<file path="src/rtl/mem_arb_pkg.sv">
// Shared types and defaults for the two-port RAM arbiter.
// Port ids double as the round-robin pointer and the read-return tag.
package mem_arb_pkg;

  localparam int AW_DEF       = 12;
  localparam int DW_DEF       = 16;
  localparam int READ_LAT_MIN = 1;
  localparam int READ_LAT_MAX = 2;

  typedef enum logic {
    PORT_A = 1'b0,
    PORT_B = 1'b1
  } port_e;

  typedef struct packed {
    logic  vld;
    port_e port;
  } rd_tag_t;

endpackage

</file>
<file path="src/rtl/mem_arbiter_if.sv">
// Bundle of both requester ports plus the RAM side of the arbiter.
// slave is the arbiter's view; master is the requesters-plus-RAM view.
interface mem_arbiter_if
  import mem_arb_pkg::*;
#(
  parameter int AW = AW_DEF,
  parameter int DW = DW_DEF
);

  logic          a_req;
  logic          a_we;
  logic          a_lock;
  logic [AW-1:0] a_addr;
  logic [DW-1:0] a_wdata;
  logic          a_gnt;
  logic          a_rvalid;
  logic [DW-1:0] a_rdata;

  logic          b_req;
  logic          b_we;
  logic [AW-1:0] b_addr;
  logic [DW-1:0] b_wdata;
  logic          b_gnt;
  logic          b_rvalid;
  logic [DW-1:0] b_rdata;

  logic [AW-1:0] m_addr;
  logic [DW-1:0] m_data;
  logic          m_wren;
  logic [DW-1:0] m_q;

  modport slave (
    input  a_req, a_we, a_lock, a_addr, a_wdata,
    output a_gnt, a_rvalid, a_rdata,
    input  b_req, b_we, b_addr, b_wdata,
    output b_gnt, b_rvalid, b_rdata,
    output m_addr, m_data, m_wren,
    input  m_q
  );

  modport master (
    output a_req, a_we, a_lock, a_addr, a_wdata,
    input  a_gnt, a_rvalid, a_rdata,
    output b_req, b_we, b_addr, b_wdata,
    input  b_gnt, b_rvalid, b_rdata,
    input  m_addr, m_data, m_wren,
    output m_q
  );

endinterface

</file>
<file path="src/rtl/rd_tag_pipe.sv">
// Shift register of {valid, port} tags, DEPTH stages, aligned with RAM read latency.
// No backpressure: one tag enters every cycle; reset discards all in-flight tags.
module rd_tag_pipe
  import mem_arb_pkg::*;
#(
  parameter int DEPTH = 1
) (
  input  logic    clock,
  input  logic    reset,
  input  rd_tag_t in_tag,
  output rd_tag_t out_tag
);

  rd_tag_t stg_q [DEPTH];
  rd_tag_t stg_d [DEPTH];

  always_comb begin
    stg_d[0] = in_tag;
    for (int i = 1; i < DEPTH; i++) begin
      stg_d[i] = stg_q[i-1];
    end
  end

  always_ff @(posedge clock or posedge reset) begin
    if (reset) begin
      for (int i = 0; i < DEPTH; i++) begin
        stg_q[i] <= '0;
      end
    end else begin
      stg_q <= stg_d;
    end
  end

  assign out_tag = stg_q[DEPTH-1];

endmodule

</file>
<file path="src/rtl/mem_arbiter.sv">
// Round-robin (with A lock) arbiter sharing one synchronous RAM between ports A and B.
// Grant and RAM controls are combinational; read data returns READ_LAT cycles after the grant edge.
module mem_arbiter
  import mem_arb_pkg::*;
#(
  parameter int AW       = AW_DEF,
  parameter int DW       = DW_DEF,
  parameter int READ_LAT = 1
) (
  input logic          clock,
  input logic          reset,
  mem_arbiter_if.slave bus
);

  localparam int LAT = (READ_LAT < READ_LAT_MIN) ? READ_LAT_MIN :
                       (READ_LAT > READ_LAT_MAX) ? READ_LAT_MAX : READ_LAT;

  port_e         ptr_q, ptr_d;
  logic          a_gnt, b_gnt;
  logic [AW-1:0] m_addr;
  logic [DW-1:0] m_data;
  logic          m_wren;
  rd_tag_t       tag_in, tag_out;
  logic          a_rvalid, b_rvalid;
  logic [DW-1:0] a_rdata_q, a_rdata_d;
  logic [DW-1:0] b_rdata_q, b_rdata_d;

  always_comb begin
    a_gnt  = bus.a_req & (~bus.b_req | (ptr_q == PORT_A));
    b_gnt  = bus.b_req & ~a_gnt;
    m_addr = '0;
    m_data = '0;
    m_wren = 1'b0;
    ptr_d  = ptr_q;
    tag_in = '0;
    if (a_gnt) begin
      m_addr      = bus.a_addr;
      m_data      = bus.a_wdata;
      m_wren      = bus.a_we;
      // A locked transfer keeps priority for A's next contested request
      ptr_d       = bus.a_lock ? PORT_A : PORT_B;
      tag_in.vld  = ~bus.a_we;
      tag_in.port = PORT_A;
    end else if (b_gnt) begin
      m_addr      = bus.b_addr;
      m_data      = bus.b_wdata;
      m_wren      = bus.b_we;
      ptr_d       = PORT_A;
      tag_in.vld  = ~bus.b_we;
      tag_in.port = PORT_B;
    end
  end

  always_ff @(posedge clock or posedge reset) begin
    if (reset) begin
      ptr_q <= PORT_A;
    end else begin
      ptr_q <= ptr_d;
    end
  end

  rd_tag_pipe #(
    .DEPTH (LAT)
  ) u_rd_tag_pipe (
    .clock   (clock),
    .reset   (reset),
    .in_tag  (tag_in),
    .out_tag (tag_out)
  );

  // Returned data passes straight through on the valid cycle and is held afterwards
  always_comb begin
    a_rvalid  = tag_out.vld & (tag_out.port == PORT_A);
    b_rvalid  = tag_out.vld & (tag_out.port == PORT_B);
    a_rdata_d = a_rvalid ? bus.m_q : a_rdata_q;
    b_rdata_d = b_rvalid ? bus.m_q : b_rdata_q;
  end

  always_ff @(posedge clock or posedge reset) begin
    if (reset) begin
      a_rdata_q <= '0;
      b_rdata_q <= '0;
    end else begin
      a_rdata_q <= a_rdata_d;
      b_rdata_q <= b_rdata_d;
    end
  end

  assign bus.a_gnt    = a_gnt;
  assign bus.b_gnt    = b_gnt;
  assign bus.m_addr   = m_addr;
  assign bus.m_data   = m_data;
  assign bus.m_wren   = m_wren;
  assign bus.a_rvalid = a_rvalid;
  assign bus.b_rvalid = b_rvalid;
  assign bus.a_rdata  = a_rdata_d;
  assign bus.b_rdata  = b_rdata_d;

endmodule

</file>
<file path="src/flat_wrapper.sv">
// flat-port wrapper written by rule: the top's interface ports become plain ports
module mem_arbiter_flat import mem_arb_pkg::*;
#(
  parameter int AW       = AW_DEF,
  parameter int DW       = DW_DEF,
  parameter int READ_LAT = 1
)
  (clock, reset, bus_a_req, bus_a_we, bus_a_lock, bus_a_addr, bus_a_wdata, bus_a_gnt, bus_a_rvalid, bus_a_rdata, bus_b_req, bus_b_we, bus_b_addr, bus_b_wdata, bus_b_gnt, bus_b_rvalid, bus_b_rdata, bus_m_addr, bus_m_data, bus_m_wren, bus_m_q);
  mem_arbiter_if #(.AW(AW), .DW(DW)) bus_i ();
  input logic clock;
  input logic reset;
  input wire logic [$bits(bus_i.a_req)-1:0] bus_a_req;
  input wire logic [$bits(bus_i.a_we)-1:0] bus_a_we;
  input wire logic [$bits(bus_i.a_lock)-1:0] bus_a_lock;
  input wire logic [$bits(bus_i.a_addr)-1:0] bus_a_addr;
  input wire logic [$bits(bus_i.a_wdata)-1:0] bus_a_wdata;
  output wire logic [$bits(bus_i.a_gnt)-1:0] bus_a_gnt;
  output wire logic [$bits(bus_i.a_rvalid)-1:0] bus_a_rvalid;
  output wire logic [$bits(bus_i.a_rdata)-1:0] bus_a_rdata;
  input wire logic [$bits(bus_i.b_req)-1:0] bus_b_req;
  input wire logic [$bits(bus_i.b_we)-1:0] bus_b_we;
  input wire logic [$bits(bus_i.b_addr)-1:0] bus_b_addr;
  input wire logic [$bits(bus_i.b_wdata)-1:0] bus_b_wdata;
  output wire logic [$bits(bus_i.b_gnt)-1:0] bus_b_gnt;
  output wire logic [$bits(bus_i.b_rvalid)-1:0] bus_b_rvalid;
  output wire logic [$bits(bus_i.b_rdata)-1:0] bus_b_rdata;
  output wire logic [$bits(bus_i.m_addr)-1:0] bus_m_addr;
  output wire logic [$bits(bus_i.m_data)-1:0] bus_m_data;
  output wire logic [$bits(bus_i.m_wren)-1:0] bus_m_wren;
  input wire logic [$bits(bus_i.m_q)-1:0] bus_m_q;
  assign bus_i.a_req = bus_a_req;
  assign bus_i.a_we = bus_a_we;
  assign bus_i.a_lock = bus_a_lock;
  assign bus_i.a_addr = bus_a_addr;
  assign bus_i.a_wdata = bus_a_wdata;
  assign bus_a_gnt = bus_i.a_gnt;
  assign bus_a_rvalid = bus_i.a_rvalid;
  assign bus_a_rdata = bus_i.a_rdata;
  assign bus_i.b_req = bus_b_req;
  assign bus_i.b_we = bus_b_we;
  assign bus_i.b_addr = bus_b_addr;
  assign bus_i.b_wdata = bus_b_wdata;
  assign bus_b_gnt = bus_i.b_gnt;
  assign bus_b_rvalid = bus_i.b_rvalid;
  assign bus_b_rdata = bus_i.b_rdata;
  assign bus_m_addr = bus_i.m_addr;
  assign bus_m_data = bus_i.m_data;
  assign bus_m_wren = bus_i.m_wren;
  assign bus_i.m_q = bus_m_q;
  mem_arbiter #(.AW(AW), .DW(DW), .READ_LAT(READ_LAT)) u_core (.clock(clock), .reset(reset), .bus(bus_i));
endmodule
</file>
<file path="config.mk">
export PLATFORM = ihp-sg13g2
export DESIGN_NAME = mem_arbiter_flat
export DESIGN_NICKNAME = d
export VERILOG_FILES = /design/src/rtl/mem_arb_pkg.sv /design/src/rtl/mem_arbiter_if.sv /design/src/rtl/rd_tag_pipe.sv /design/src/rtl/mem_arbiter.sv /design/src/flat_wrapper.sv
export SDC_FILE = /design/constraint.sdc
export NUM_CORES = 1
export LEC_CHECK = 0
export BUFFER_PORTS_ARGS = -buffer_cell sg13g2_buf_2
export CAP_MARGIN = 20
export CORE_UTILIZATION = 43
export CTS_CLUSTER_DIAMETER = 100
export CTS_CLUSTER_SIZE = 4
export DETAILED_ROUTE_END_ITERATION = 7
export PLACE_DENSITY = 0.9
export SLEW_MARGIN = 30
export SYNTH_ARGS = -nofsm -noshare
export SYNTH_HDL_FRONTEND = slang
export SYNTH_HIERARCHICAL = 1
export SYNTH_SLANG_ARGS = --single-unit
</file>
<file path="constraint.sdc">
create_clock -name clock -period 1.18 [get_ports clock]
set_input_delay 0.118 -clock clock [delete_from_list [all_inputs] [get_ports clock]]
set_output_delay 0.118 -clock clock [all_outputs]
set_load 0.1 [all_outputs]
</file>
Yosys cells after proc, flatten, opt, wreduce, memory -nomap -nowiden
Cells that the tools add are included.

Add/subtract/negate cells: 0. $mul: 0. Divide/modulo/power cells: 0. $lt $le $gt $ge: 0. Equal/unequal tests: 0. Shift-type cells: 0. Muxes and demuxes: 13. Bitwise logic cells: 11. Reduce and logical (&&, ||, !) cells: 1.

Operators by type and width (count): $mux W16 (4); $mux W12 (2); $not A1 Y1 (6); $mux W1 (5); $and A1 B1 Y1 (4); $mux W2 (2); $reduce_bool A2 Y1 (1); $or A1 B1 Y1 (1).

Bits in registers: 35. Latch bits: 0. Memory bits (writable): 0. ROM bits: 0. Input port bits: 79. Output and inout bits: 65. Memories: 0.

Longest topological paths before layout
Gate-level depths: netlist of the first run.

Depth after elaboration: 7. Depth in mapped cells: 5.

Cells and area by module
The synthesis of the first run kept the hierarchy.

By module, submodules not included: mem_arbiter (times used 1, cells an instance 181, area an instance 3231.4 um2); rd_tag_pipe (times used 1, cells an instance 3, area an instance 105.2 um2).

Least setup slack after synthesis of the first run
Ideal clock, no wire load.

Path type: flip-flop to output port. From: register u_core.ptr_q. To: output port bus_m_addr[0]. Arrival time: 1.180 ns. Path slack: -0.118 ns. Cell stages (with the launch flop): 5. Path buffers: 1. Path through: dfrbpq_1 -> nand2b_1 -> nand2_2 -> buf_4 -> o21ai_1.

Cells in the longest elaborated chain, start to end: 7.

RTL lines: start, declared (line mem_arbiter.sv:18) `port_e ptr_q, ptr_d;`; start signal, assigned (line mem_arbiter.sv:58) `ptr_q <= ptr_d;`; $not A1 Y1 (*) (line mem_arbiter.sv:29) `a_gnt = bus.a_req & (~bus.b_req | (ptr_q == PORT_A));`; $or A1 B1 Y1 (*) (line mem_arbiter.sv:29); $and A1 B1 Y1 (*) (line mem_arbiter.sv:29); $not A1 Y1 (line mem_arbiter.sv:30) `b_gnt = bus.b_req & ~a_gnt;`; $and A1 B1 Y1 (line mem_arbiter.sv:30); $mux W12 (line mem_arbiter.sv:44) `end else if (b_gnt) begin`; $mux W12 (*) (line mem_arbiter.sv:36) `if (a_gnt) begin`; end, declared (line flat_wrapper.sv:27) `output wire logic [$bits(bus_i.m_addr)-1:0] bus_m_addr;`.

Mark *: on every way between the ends. The rest lies on a longest branch, timed or not.

Final worst setup path of the first run
From: register u_core.ptr_q. To: output port bus_m_addr[9].

The elaborated chain is that of the path after synthesis.

==> results of run 1 <==
-- final timing paths --
kind | cells after the start | startpoint | slack [ns] | endpoint
worst max-delay path | 6 | u_core/ptr_q$_DFFE_PP0P_ | -0.17 | bus_m_addr[9]
worst min-delay path | 2 | bus_b_we | 0.08 | u_core/u_rd_tag_pipe/out_tag[1]$_DFF_PP0_
worst max register to register | 5 | u_core/u_rd_tag_pipe/out_tag[0]$_DFF_PP0_ | 0.31 | u_core/b_rdata_q[9]$_DFF_PP0_
worst min register to register | 1 | u_core/b_rdata_q[11]$_DFF_PP0_ | 0.35 | u_core/b_rdata_q[11]$_DFF_PP0_
max in group asynchronous | 4 | reset | 0.56 | u_core/a_rdata_q[4]$_DFF_PP0_
min in group asynchronous | 2 | reset | 0.11 | u_core/u_rd_tag_pipe/out_tag[0]$_DFF_PP0_
-- through the flow --
| step | hold slack (ns) | TNS (ns) | setup WS (ns) |
|---|---|---|---|
| after global placement | 0.278 | 0 | 0.131 |
| after detailed placement | 0.286 | 0 | 0.0703 |
| after CTS | 0.0475 | -1.42 | -0.0812 |
| final | 0.0775 | -3.59 | -0.172 |
| after global routing | 0.0537 | -6.30 | -0.227 |
| after floorplan | 0.199 | -3.33 | -0.118 |
-- area by class of cell --
type                       instances  share of cell area, %
sequential                        35                   24.6
inverter                          34                   2.68
clock buffer                       9                   1.87
multi-input combinational        101                   17.7
timing repair buffer             184                   52.7
clock inverter                     5                  0.390
-- power by group through the flow --
| stage | Sequential (mW) | Combinational (mW) | Clock (mW) |
|---|---|---|---|
| 3_3_place_gp | 2.02 | 3.16 | 0 |
| 2_1_floorplan | 2.02 | 1.74 | 0 |
| 5_1_grt | 2.06 | 3.55 | 0.656 |
| 6_report | 2.04 | 3.48 | 0.603 |
| 3_5_place_dp | 2.04 | 3.20 | 0 |
| 4_1_cts | 2.02 | 3.31 | 0.587 |
-- routing by layer --
metal	wire [um]	GRT usage [%]
Metal5	71	0
Metal4	1430	0.275
Metal3	6190	17.4
Metal2	7610	27.6
-- worst register-to-register path, stage delays in order, from the launching register on --
cell	delay, ns
dfrbpq_1	0.20
nand2_2	0.10
buf_8	0.11
buf_4	0.09
mux2_2	0.18
buf_1	0.08
-- registers in the layout, indices dropped and copies added (netlist names) --
name,cells
u_core/ptr_q,1
u_core/a_rdata_q,16
u_core/u_rd_tag_pipe/out_tag,2
u_core/b_rdata_q,16
-- synth_stat cells --
cell type | instances | share of area (%)
buf_8 | 3 | 2.1
and2_1 | 2 | 0.54
buf_2 | 1 | 0.27
dfrbpq_1 | 35 | 51
o21ai_1 | 30 | 8.2
nand2b_1 | 1 | 0.27
a21oi_1 | 1 | 0.27
nor2_1 | 1 | 0.22
nand2_2 | 2 | 0.65
nand3b_1 | 1 | 0.38
buf_4 | 4 | 1.7
nand2_1 | 1 | 0.22
inv_1 | 33 | 5.4
inv_2 | 1 | 0.22
nand2b_2 | 1 | 0.44
nand3_1 | 29 | 7.9
buf_16 | 1 | 1.4
buf_1 | 5 | 1.1
mux2_1 | 32 | 17
-- logic make-up (layout without fill, tap and decap cells) --
| group | Yosys count | after routing | synth area share [%] |
|---|---|---|---|
| AND/OR/NAND/NOR | 38 | 38 | 10.6 |
| flip-flops | 35 | 35 | 51.4 |
| multiplexers | 32 | 32 | 17.4 |
| AO/OA/AOI/OAI | 31 | 31 | 8.43 |
| buffers and inverters | 48 | 232 | 12.2 |
-- repair_timing --
item	in CTS	in global routing
setup endpoints to repair	43	55
setup buffers	3	12
pin swaps	6	13
gates resized for setup	28	32
==> results by group, run 1 <==
Clock network
  – Clk slew on worst S/H paths: 0.05 ns
  – CTS tree: done
  – Hold buffers post-CTS: 0
  – Bufs on Longest Clock Path: 2
  – CTS Sinks: 35
  – Clk Latency, worst-skew pair: 0.22 ns
  – H-tree levels: 3
  – CTS buffer count: 9
  – Root Buffer: buf_4

STA
  – Hold Vio Cnt, Final: 0
  – Setup violators final: 29
  – Final Max Tran Viols: 0
  – Fin worst setup slack: -0.172 ns
  – Worst slew margin: 89.1%
  – FMAX: 0.740 GHz
  – Post-route minimum period: 1.35 ns
  – Final worst path period share: 115%
  – Worst-margin pin slew: 0.274 ns
  – Setup Skew: 0.00621 ns
  – Max-fanout violation count: 0
  – RSZ-0062 raised after global routing: yes

Drt
  – DRC errors left: 0
  – Routed WL per cell: 41.6 um
  – Via density: 6.42
  – Final ANT Viol Nets: 0
  – Drt first pass iters: 4
  – Detailed Route WL: 15300 um
  – Via Count: 2363
  – Starting DRC count in detailed routing: 334

Setup path
  – Required time worst endpoint: 1.06 ns
  – CP top delay family: buffers and inverters
  – Critical Path Max Stage Delay: 0.23 ns
  – Critical path arrival: 1.23 ns
  – Worst setup path class: reg2out
  – Worst Setup Start Kind: register
  – Slowest CP cell: o21ai_1
  – Buf/Inv on CP: 3
  – Largest fanout on the critical path: 5
  – Crit path cell chain: nand2b_1 -> nand2_2 -> buf_2 -> buf_4 -> o21ai_1 -> buf_16
  – Crit. End Element: output pin

Pwr
  – Clock share of power: 9.9%
  – Net switching power: 2.36 mW
  – Switching part of the total power: 38.5%
  – Flop pwr share: 33.3%
  – Design Power: 6.12 mW
  – Internal power: 3.77 mW
  – VDD IR max: 0.00498 V
  – Comb power frac: 56.8%
  – Pwr dens: 877 nW/um^2
  – Pleak: 148 nW

Layout
  – Nets: 444
  – Storage element area: 1720 um^2
  – Inserted Diodes: 0
  – Fin cells: 368
  – FILL cells: 88
  – Finished Cell Area: 6980 um^2
  – Multi-input logic area: 1240 um^2
  – Area grow syn2layout: 109%
  – Fraction of final layout cells sized beyond drive strength 1: 51.6%
  – Most frequent cells in the layout: buf_2, buf_16, inv_1
  – Commonest non-fill, non-tap cell in the layout: buf_2
  – Post-layout util: 96.1%

Placed design
  – GP Congestion: 0.625
  – PortBufs: 143
  – Hpwl dp: 9900 um
  – Area post-placement: 6400 um^2
  – DP Cell Count: 339

Yosys
  – Syn nets: 263
  – Register area share after synthesis: 51.4%
  – FF+latch count, synth: 35
  – Synthesized area per cell: 18.1 um^2
  – Yosys warnings: 5
  – Synth cell types: 19
  – Synthesized instance count: 184
  – Post-Syn Area: 3340 um^2

Die
  – I/O pins: 144
  – Core Region: 7260 um^2
  – Die area: 15200 um^2
  – Die W: 123 um
  – Starting Density: 45.9%
  – Die Ht: 123 um
  – Num tapcells: 0
  – FP Rows: 22

Min path
  – Hold crit path type: in2reg

GRT
  – Gr ovfl total: 0
  – Pin count of the biggest net entering global routing: 9
  – Gr usage total: 11.0%
  – Initial antenna violation count: 0
  – First-pass GRT wire length: 17700 um
  – Vias in the first global route: 2140

Job
  – Max-cap violations: 0

Outcome
  – Failing checks: setup timing
  – Status: complete, but fails checks
Power figures use the tool's default switching activity.
==> inputs of run 2 (changes only) <==
--- a/config.mk
+++ b/config.mk
@@ -7,13 +7,12 @@
 export LEC_CHECK = 0
 export BUFFER_PORTS_ARGS = -buffer_cell sg13g2_buf_2
 export CAP_MARGIN = 20
-export CORE_UTILIZATION = 43
+export CORE_UTILIZATION = 44
+export CTS_BUF_LIST = sg13g2_buf_4
 export CTS_CLUSTER_DIAMETER = 100
-export CTS_CLUSTER_SIZE = 4
 export DETAILED_ROUTE_END_ITERATION = 7
-export PLACE_DENSITY = 0.9
+export PLACE_DENSITY = 0.92
 export SLEW_MARGIN = 30
 export SYNTH_ARGS = -nofsm -noshare
 export SYNTH_HDL_FRONTEND = slang
-export SYNTH_HIERARCHICAL = 1
 export SYNTH_SLANG_ARGS = --single-unit
==> run 2 against run 1 <==
The flow still finishes with violations (setup timing). Worst setup slack gained 0.072 ns. Sequential cell count did not move. Power fell by 3.7%. Cell area shrank 4.9%. Combinational power shrank 6.6%.
==> results by group, run 2 <==
Setup path
  – Critical path arrival: 1.16 ns (was 1.23 ns)
  – Worst setup path class: reg2out (unchanged)
  – Crit. End Element: output pin (unchanged)
  – Largest fanout on the critical path: 4 (was 5)
  – Required time worst endpoint: 1.06 ns (about the same)
  – Worst Setup Start Kind: register (unchanged)

Die
  – Die W: 122 um (was 123 um)
  – Num tapcells: 0 (unchanged)
  – FP Rows: 22 (unchanged)
  – Starting Density: 46.4% (was 45.9%)
  – Die area: 15000 um^2 (was 15200 um^2)
  – I/O pins: 144 (unchanged)
  – Core Region: 7220 um^2 (was 7260 um^2)
  – Die Ht: 122 um (was 123 um)

Yosys
  – FF+latch count, synth: 35 (unchanged)
  – Most frequent cell after synthesis: dfrbpq_1 (unchanged)
  – Synthesized area per cell: 18.4 um^2 (was 18.1 um^2)
  – Top cells by count, synth: dfrbpq_1, inv_1, mux2_1, o21ai_1, nand3_1 (unchanged)
  – Post-Syn Area: 3350 um^2 (was 3340 um^2)
  – Leading area contributor after synthesis: dfrbpq_1 (unchanged)
  – Synth cell types: 18 (was 19)
  – Syn nets: 261 (was 263)
  – Synth top area cells: dfrbpq_1, mux2_1, o21ai_1 (unchanged)
  – Yosys warnings: 1 (was 5)
  – Synthesized instance count: 182 (was 184)
  – Top_reg_cell synth: dfrbpq_1 (unchanged)
  – Register area share after synthesis: 51.1% (was 51.4%)
  – Yosys top cell area share: 51.1% (was 51.4%)

STA
  – Hold Vio Cnt, Final: 0 (unchanged)
  – Fin worst setup slack: -0.100 ns (was -0.172 ns)
  – RSZ-0062 raised after global routing: yes (unchanged)
  – FMAX: 0.781 GHz (was 0.740 GHz)
  – Final Max Tran Viols: 0 (unchanged)
  – Worst slew margin: 89.8% (was 89.1%)
  – Setup violators final: 43 (was 29)
  – Worst-margin pin slew: 0.257 ns (was 0.274 ns)
  – Final worst path period share: 108% (was 115%)
  – Post-route minimum period: 1.28 ns (was 1.35 ns)
  – Max-fanout violation count: 0 (unchanged)
  – Setup Skew: 0.0104 ns (was 0.00621 ns)
  – Hold slack: 0.0457 ns (was 0.0775 ns)

Outcome
  – Status: complete, but fails checks (unchanged)
  – Failing checks: setup timing (unchanged)

Placed design
  – PortBufs: 143 (unchanged)
  – Hpwl dp: 9610 um (was 9900 um)
  – GP Congestion: 0.610 (was 0.625)
  – Setup WS pre-CTS: 0.0936 ns (was 0.0703 ns)

Clock network
  – CTS Sinks: 35 (unchanged)
  – Hold buffers post-CTS: 0 (unchanged)
  – Clk Latency, worst-skew pair: 0.23 ns (was 0.22 ns)
  – Clk slew on worst S/H paths: 0.05 ns (about the same)
  – H-tree levels: 3 (unchanged)
  – Root Buffer: buf_4 (unchanged)
  – CTS tree: done (unchanged)
  – CTS buffer count: 9 (unchanged)
  – Bufs on Longest Clock Path: 2 (unchanged)

Layout
  – Area grow syn2layout: 97.9% (was 109%)
  – Commonest non-fill, non-tap cell in the layout: buf_2 (unchanged)
  – Nets: 449 (was 444)
  – Fraction of final layout cells sized beyond drive strength 1: 50.4% (was 51.6%)
  – FILL cells: 138 (was 88)
  – Most frequent cells in the layout: buf_2, inv_1, buf_16, dfrbpq_1, o21ai_1 (was buf_2, buf_16, inv_1)
  – Inserted Diodes: 0 (unchanged)

Pwr
  – Design Power: 5.90 mW (was 6.12 mW)
  – Pwr dens: 888 nW/um^2 (was 877 nW/um^2)
  – VDD IR max: 0.00803 V (was 0.00498 V)
  – Pleak: 149 nW (was 148 nW)

Drt
  – DR WL Metal3: 5430 um (was 6190 um)
  – Via density: 6.06 (was 6.42)
  – Drt first pass iters: 4 (unchanged)
  – Metal2 Wirelength: 7110 um (was 7610 um)
  – Max Used Layer: Metal5 (unchanged)
  – Metal4 WL: 1320 um (was 1430 um)
  – Routed WL per cell: 37.2 um (was 41.6 um)
  – Detailed Route WL: 13900 um (was 15300 um)
  – Final ANT Viol Nets: 0 (unchanged)
  – Starting DRC count in detailed routing: 221 (was 334)
  – DRC errors left: 0 (unchanged)
  – Via Count: 2259 (was 2363)

Min path
  – Hold crit path type: in2reg (unchanged)

GRT
  – Gr usage total: 10.8% (was 11.0%)
  – Initial antenna violation count: 0 (unchanged)
  – First-pass GRT wire length: 16800 um (was 17700 um)
  – Vias in the first global route: 2122 (was 2140)
  – Pin count of the biggest net entering global routing: 9 (unchanged)
  – Gr ovfl total: 0 (unchanged)

Job
  – Max-cap violations: 0 (unchanged)
run 2: cell types whose count changed in the layout (fill, tap and decap cells not counted):
cell      delta
nand2b_1     -1
inv_1        -1
nor2b_2      +1
buf_16      -16
buf_1        +7
buf_8       +14
mux2_1       +2
buf_4        -1
inv_2        -1
mux2_2       -2
buf_2        +3
run 2: critical path, stage by stage (launching register included):
cell and delay, ns:
dfrbpq_2 0.21, nand2b_2 0.09, nand2_2 0.07, buf_4 0.11, buf_1 0.07, o21ai_1 0.22, buf_16 0.16
run 2: report_power, final:
| group | internal [mW] | total, mW | switching (mW) |
|---|---|---|---|
| logic | 1.33 | 3.25 | 1.93 |
| clock network | 0.292 | 0.600 | 0.308 |
| registers | 1.97 | 2.04 | 0.0743 |
| total | 3.59 | 5.90 | 2.31 |
run 2: through the flow:
step           TNS [ns]  instance area [um^2]  util [%]  std cells
2_1_floorplan     -4.72                  3350         -        182
6_report          -1.91                  6640      91.9        373
4_1_cts          -0.513                  6190      85.6        363
3_3_place_gp          0                  5740      79.5        339
3_5_place_dp          0                  5740      79.5        339
5_1_grt           -5.52                  6640      91.9        373
run 2: cell type report:
type	instances	area, um^2	area share (%)
Inverter	32	174	2.62
Sequential cell	35	1720	25.9
Multi-Input combinational cell	101	1240	18.7
Clock inverter	5	27.2	0.410
Timing Repair Buffer	191	3350	50.5
Clock buffer	9	131	1.97
run 2: path summary, 6_finish.rpt:
check | startpoint | endpoint | slack [ns] | depth (start not counted)
setup / recovery | u_core.ptr_q$_DFFE_PP0P_ | bus_m_addr[8] | -0.10 | 6
hold / removal | bus_b_we | u_core.u_rd_tag_pipe.out_tag[1]$_DFF_PP0_ | 0.05 | 2
min in group asynchronous | reset | u_core.a_rdata_q[6]$_DFF_PP0_ | 0.25 | 2
setup reg to reg | u_core.u_rd_tag_pipe.out_tag[1]$_DFF_PP0_ | u_core.a_rdata_q[6]$_DFF_PP0_ | 0.19 | 5
hold reg to reg | u_core.b_rdata_q[13]$_DFF_PP0_ | u_core.b_rdata_q[13]$_DFF_PP0_ | 0.35 | 1
max in group asynchronous | reset | u_core.a_rdata_q[5]$_DFF_PP0_ | 0.61 | 4
run 2: logic make-up (layout without fill, tap and decap cells):
family	after synthesis	after routing	synth area share, %
AO/OA/AOI/OAI	31	31	8.38
buffers and inverters	46	237	12.5
flip-flops	35	35	51.1
multiplexers	32	32	17.3
AND/OR/NAND/NOR	38	38	10.7
run 2: metal layers:
metal | vias up | GRT usage (%)
Metal1 | 1011 | -
Metal2 | 1085 | 28.1
Metal3 | 159 | 15.9
Metal4 | 4 | 0.704
Metal5 | - | 0
run 2: timing repair:
item	4_1_cts	5_1_grt
setup buffers	10	11
endpoints found under the hold margin	0	0
gates resized for setup	40	57
endpoints found under the setup margin	46	61
pin swaps	6	6
==> inputs of run 3 (changes only) <==
--- a/config.mk
+++ b/config.mk
@@ -7,11 +7,13 @@
 export LEC_CHECK = 0
 export BUFFER_PORTS_ARGS = -buffer_cell sg13g2_buf_2
 export CAP_MARGIN = 20
-export CORE_UTILIZATION = 44
+export CELL_PAD_IN_SITES_DETAIL_PLACEMENT = 0
+export CELL_PAD_IN_SITES_GLOBAL_PLACEMENT = 1
+export CORE_UTILIZATION = 33
 export CTS_BUF_LIST = sg13g2_buf_4
 export CTS_CLUSTER_DIAMETER = 100
 export DETAILED_ROUTE_END_ITERATION = 7
-export PLACE_DENSITY = 0.92
+export PLACE_DENSITY = 0.93
 export SLEW_MARGIN = 30
 export SYNTH_ARGS = -nofsm -noshare
 export SYNTH_HDL_FRONTEND = slang
==> run 3 against run 2 <==
The flow still finishes with violations (setup timing). Critical path depth did not move. Sequential share of layout area fell by 0.95 points. Global-route usage shrank 2.9 points. Via count down 15%. Cell area grew 3.8%. Maximum frequency up 4.6%. First-iteration DRC count decreased by 61%. Die area grew 23%. Worst hold slack gained 0.045 ns. Sequential power about the same. Combinational power grew 2%. Worst setup slack gained 0.056 ns. Critical path type unchanged. Largest power group unchanged. Highest routed layer is now Metal4.
==> results by group, run 3 (synthesis results as in run 2) <==
Layout
  – Most frequent cells in the layout: buf_2, buf_16, inv_1 (was buf_2, inv_1, buf_16, dfrbpq_1, o21ai_1)
  – Nets: 441 (was 449)
  – Post-layout util: 69.9% (was 91.9%)
  – Area grow syn2layout: 105% (was 97.9%)
  – Finished Cell Area: 6890 um^2 (was 6640 um^2)
  – Commonest non-fill, non-tap cell in the layout: buf_2 (unchanged)
  – Inserted Diodes: 0 (unchanged)
  – Fraction of final layout cells sized beyond drive strength 1: 52.1% (was 50.4%)

GRT
  – First-pass GRT wire length: 15400 um (was 16800 um)
  – Pin count of the biggest net entering global routing: 9 (unchanged)
  – Gr usage total: 7.91% (was 10.8%)
  – Gr ovfl total: 0 (unchanged)
  – Vias in the first global route: 1921 (was 2122)
  – Initial antenna violation count: 0 (unchanged)

Setup path
  – Worst Setup Start Kind: register (unchanged)
  – Largest fanout on the critical path: 4 (unchanged)
  – Critical Path Max Stage Delay: 0.22 ns (about the same)
  – Required time worst endpoint: 1.06 ns (about the same)
  – Crit. End Element: output pin (unchanged)
  – Crit path top cell by count: buf_8
  – Crit path cell chain: nand2b_2 -> nand2_2 -> buf_8 -> buf_8 -> o21ai_1 -> buf_16 (was nand2b_2 -> nand2_2 -> buf_4 -> buf_1 -> o21ai_1 -> buf_16)
  – Worst setup path class: reg2out (unchanged)
  – Slowest CP cell: o21ai_1 (unchanged)
  – Critical path arrival: 1.11 ns (was 1.16 ns)

Placed design
  – Hpwl dp: 9140 um (was 9610 um)
  – Area post-placement: 6230 um^2 (was 5740 um^2)
  – GP Congestion: 0.591 (was 0.610)
  – PortBufs: 143 (unchanged)

STA
  – FMAX: 0.817 GHz (was 0.781 GHz)
  – Worst slew margin: 90.1% (was 89.8%)
  – RSZ-0062 raised after global routing: yes (unchanged)
  – Setup Skew: 0.00204 ns (was 0.0104 ns)
  – Max-fanout violation count: 0 (unchanged)
  – Setup violators final: 26 (was 43)
  – Worst-margin pin slew: 0.248 ns (was 0.257 ns)
  – Hold Vio Cnt, Final: 0 (unchanged)
  – Final Max Tran Viols: 0 (unchanged)
  – Fin worst setup slack: -0.0438 ns (was -0.100 ns)
  – Post-route minimum period: 1.22 ns (was 1.28 ns)
  – Final worst path period share: 104% (was 108%)

Die
  – Die Ht: 136 um (was 122 um)
  – Die W: 136 um (was 122 um)
  – Core Region: 9860 um^2 (was 7220 um^2)
  – Die area: 18400 um^2 (was 15000 um^2)
  – Num tapcells: 0 (unchanged)
  – Starting Density: 34.0% (was 46.4%)
  – I/O pins: 144 (unchanged)
  – FP Rows: 26 (was 22)

Clock network
  – CTS buffer count: 9 (unchanged)
  – Clk Latency, worst-skew pair: 0.22 ns (was 0.23 ns)
  – Root Buffer: buf_4 (unchanged)
  – Bufs on Longest Clock Path: 2 (unchanged)
  – Clk slew on worst S/H paths: 0.04 ns (was 0.05 ns)
  – CTS tree: done (unchanged)
  – H-tree levels: 3 (unchanged)
  – CTS Sinks: 35 (unchanged)

Drt
  – Detailed Route WL: 11400 um (was 13900 um)
  – Routed WL per cell: 31.3 um (was 37.2 um)
  – Starting DRC count in detailed routing: 86 (was 221)
  – Final ANT Viol Nets: 0 (unchanged)
  – DRC errors left: 0 (unchanged)
  – Via density: 5.27 (was 6.06)
  – Via Count: 1922 (was 2259)
  – Drt first pass iters: 4 (unchanged)

Pwr
  – Pwr dens: 863 nW/um^2 (was 888 nW/um^2)
  – Pleak: 290 nW (was 149 nW)
  – VDD IR max: 0.00731 V (was 0.00803 V)

Outcome
  – Status: complete, but fails checks (unchanged)
  – Failing checks: setup timing (unchanged)

Job
  – Max-cap violations: 0 (unchanged)

Min path
  – Hold crit path type: in2reg (unchanged)
run 3: cell count changes in the layout (fill, tap and decap cells not counted):
cell / change
buf_1: -5
buf_16: +12
buf_2: -8
buf_4: +3
buf_8: -10
mux2_1: -5
mux2_2: +5
run 3: cell type report:
| type | instances | area (um^2) |
|---|---|---|
| Sequential cell | 35 | 1720 |
| Multi-Input combinational cell | 101 | 1250 |
| Clock inverter | 5 | 27.2 |
| Timing Repair Buffer | 183 | 3590 |
| Clock buffer | 9 | 131 |
| Inverter | 32 | 174 |
| Fill cell | 413 | 2970 |
run 3: final timing paths:
| check | from | to | slack (ns) | depth (start not counted) |
|---|---|---|---|---|
| worst max-delay path | u_core.ptr_q$_DFFE_PP0P_ | bus_m_addr[2] | -0.04 | 6 |
| worst min-delay path | bus_b_we | u_core.u_rd_tag_pipe.out_tag[1]$_DFF_PP0_ | 0.09 | 2 |
| worst max register to register | u_core.u_rd_tag_pipe.out_tag[1]$_DFF_PP0_ | u_core.a_rdata_q[6]$_DFF_PP0_ | 0.02 | 9 |
| worst min register to register | u_core.b_rdata_q[2]$_DFF_PP0_ | u_core.b_rdata_q[2]$_DFF_PP0_ | 0.33 | 1 |
| max in group asynchronous | reset | u_core.a_rdata_q[11]$_DFF_PP0_ | 0.63 | 3 |
| min in group asynchronous | reset | u_core.a_rdata_q[4]$_DFF_PP0_ | 0.23 | 2 |
run 3: layer usage:
metal / part of all wire (%) / routed length, um / vias to the layer above / GRT usage (%)
Metal3: 39 / 4460 / 35 / 11.3
Metal1: - / - / 996 / -
Metal5: 0 / 0 / - / 0
Metal4: 1.2 / 133 / 0 / 0
Metal2: 60 / 6820 / 891 / 21.5
run 3: metrics by stage:
step	std cells	TNS [ns]	setup WS (ns)	power [mW]	hold WS [ns]
after floorplan	182	-4.72	-0.165	3.77	0.199
after global placement	335	0	0.139	5.03	0.302
after detailed placement	335	0	0.0666	5.08	0.315
after CTS	355	-0.481	-0.0512	5.74	0.0840
after global routing	365	-2.85	-0.117	6.12	0.0768
final	365	-0.511	-0.0438	5.94	0.0909
run 3: where the power goes:
part           internal (mW)  switching (mW)  total [mW]
sequential              1.97          0.0645        2.03
clock                  0.292           0.288       0.580
combinational           1.43            1.90        3.33
total                   3.69            2.25        5.94
run 3: worst max-delay path, delay by kind of cell, from the launching register on:
kind                   cells  cell delay (ns)
buffers and inverters      3             0.32
AOI/OAI and AO/OA          1             0.22
and+or+nand+nor            2             0.15
DFF                        1             0.20
run 3: timing repair:
item	4_1_cts	5_1_grt
hold buffers	0	0
setup endpoints to repair	55	59
gates resized for setup	30	35
setup buffers	6	10
pin swaps	5	6
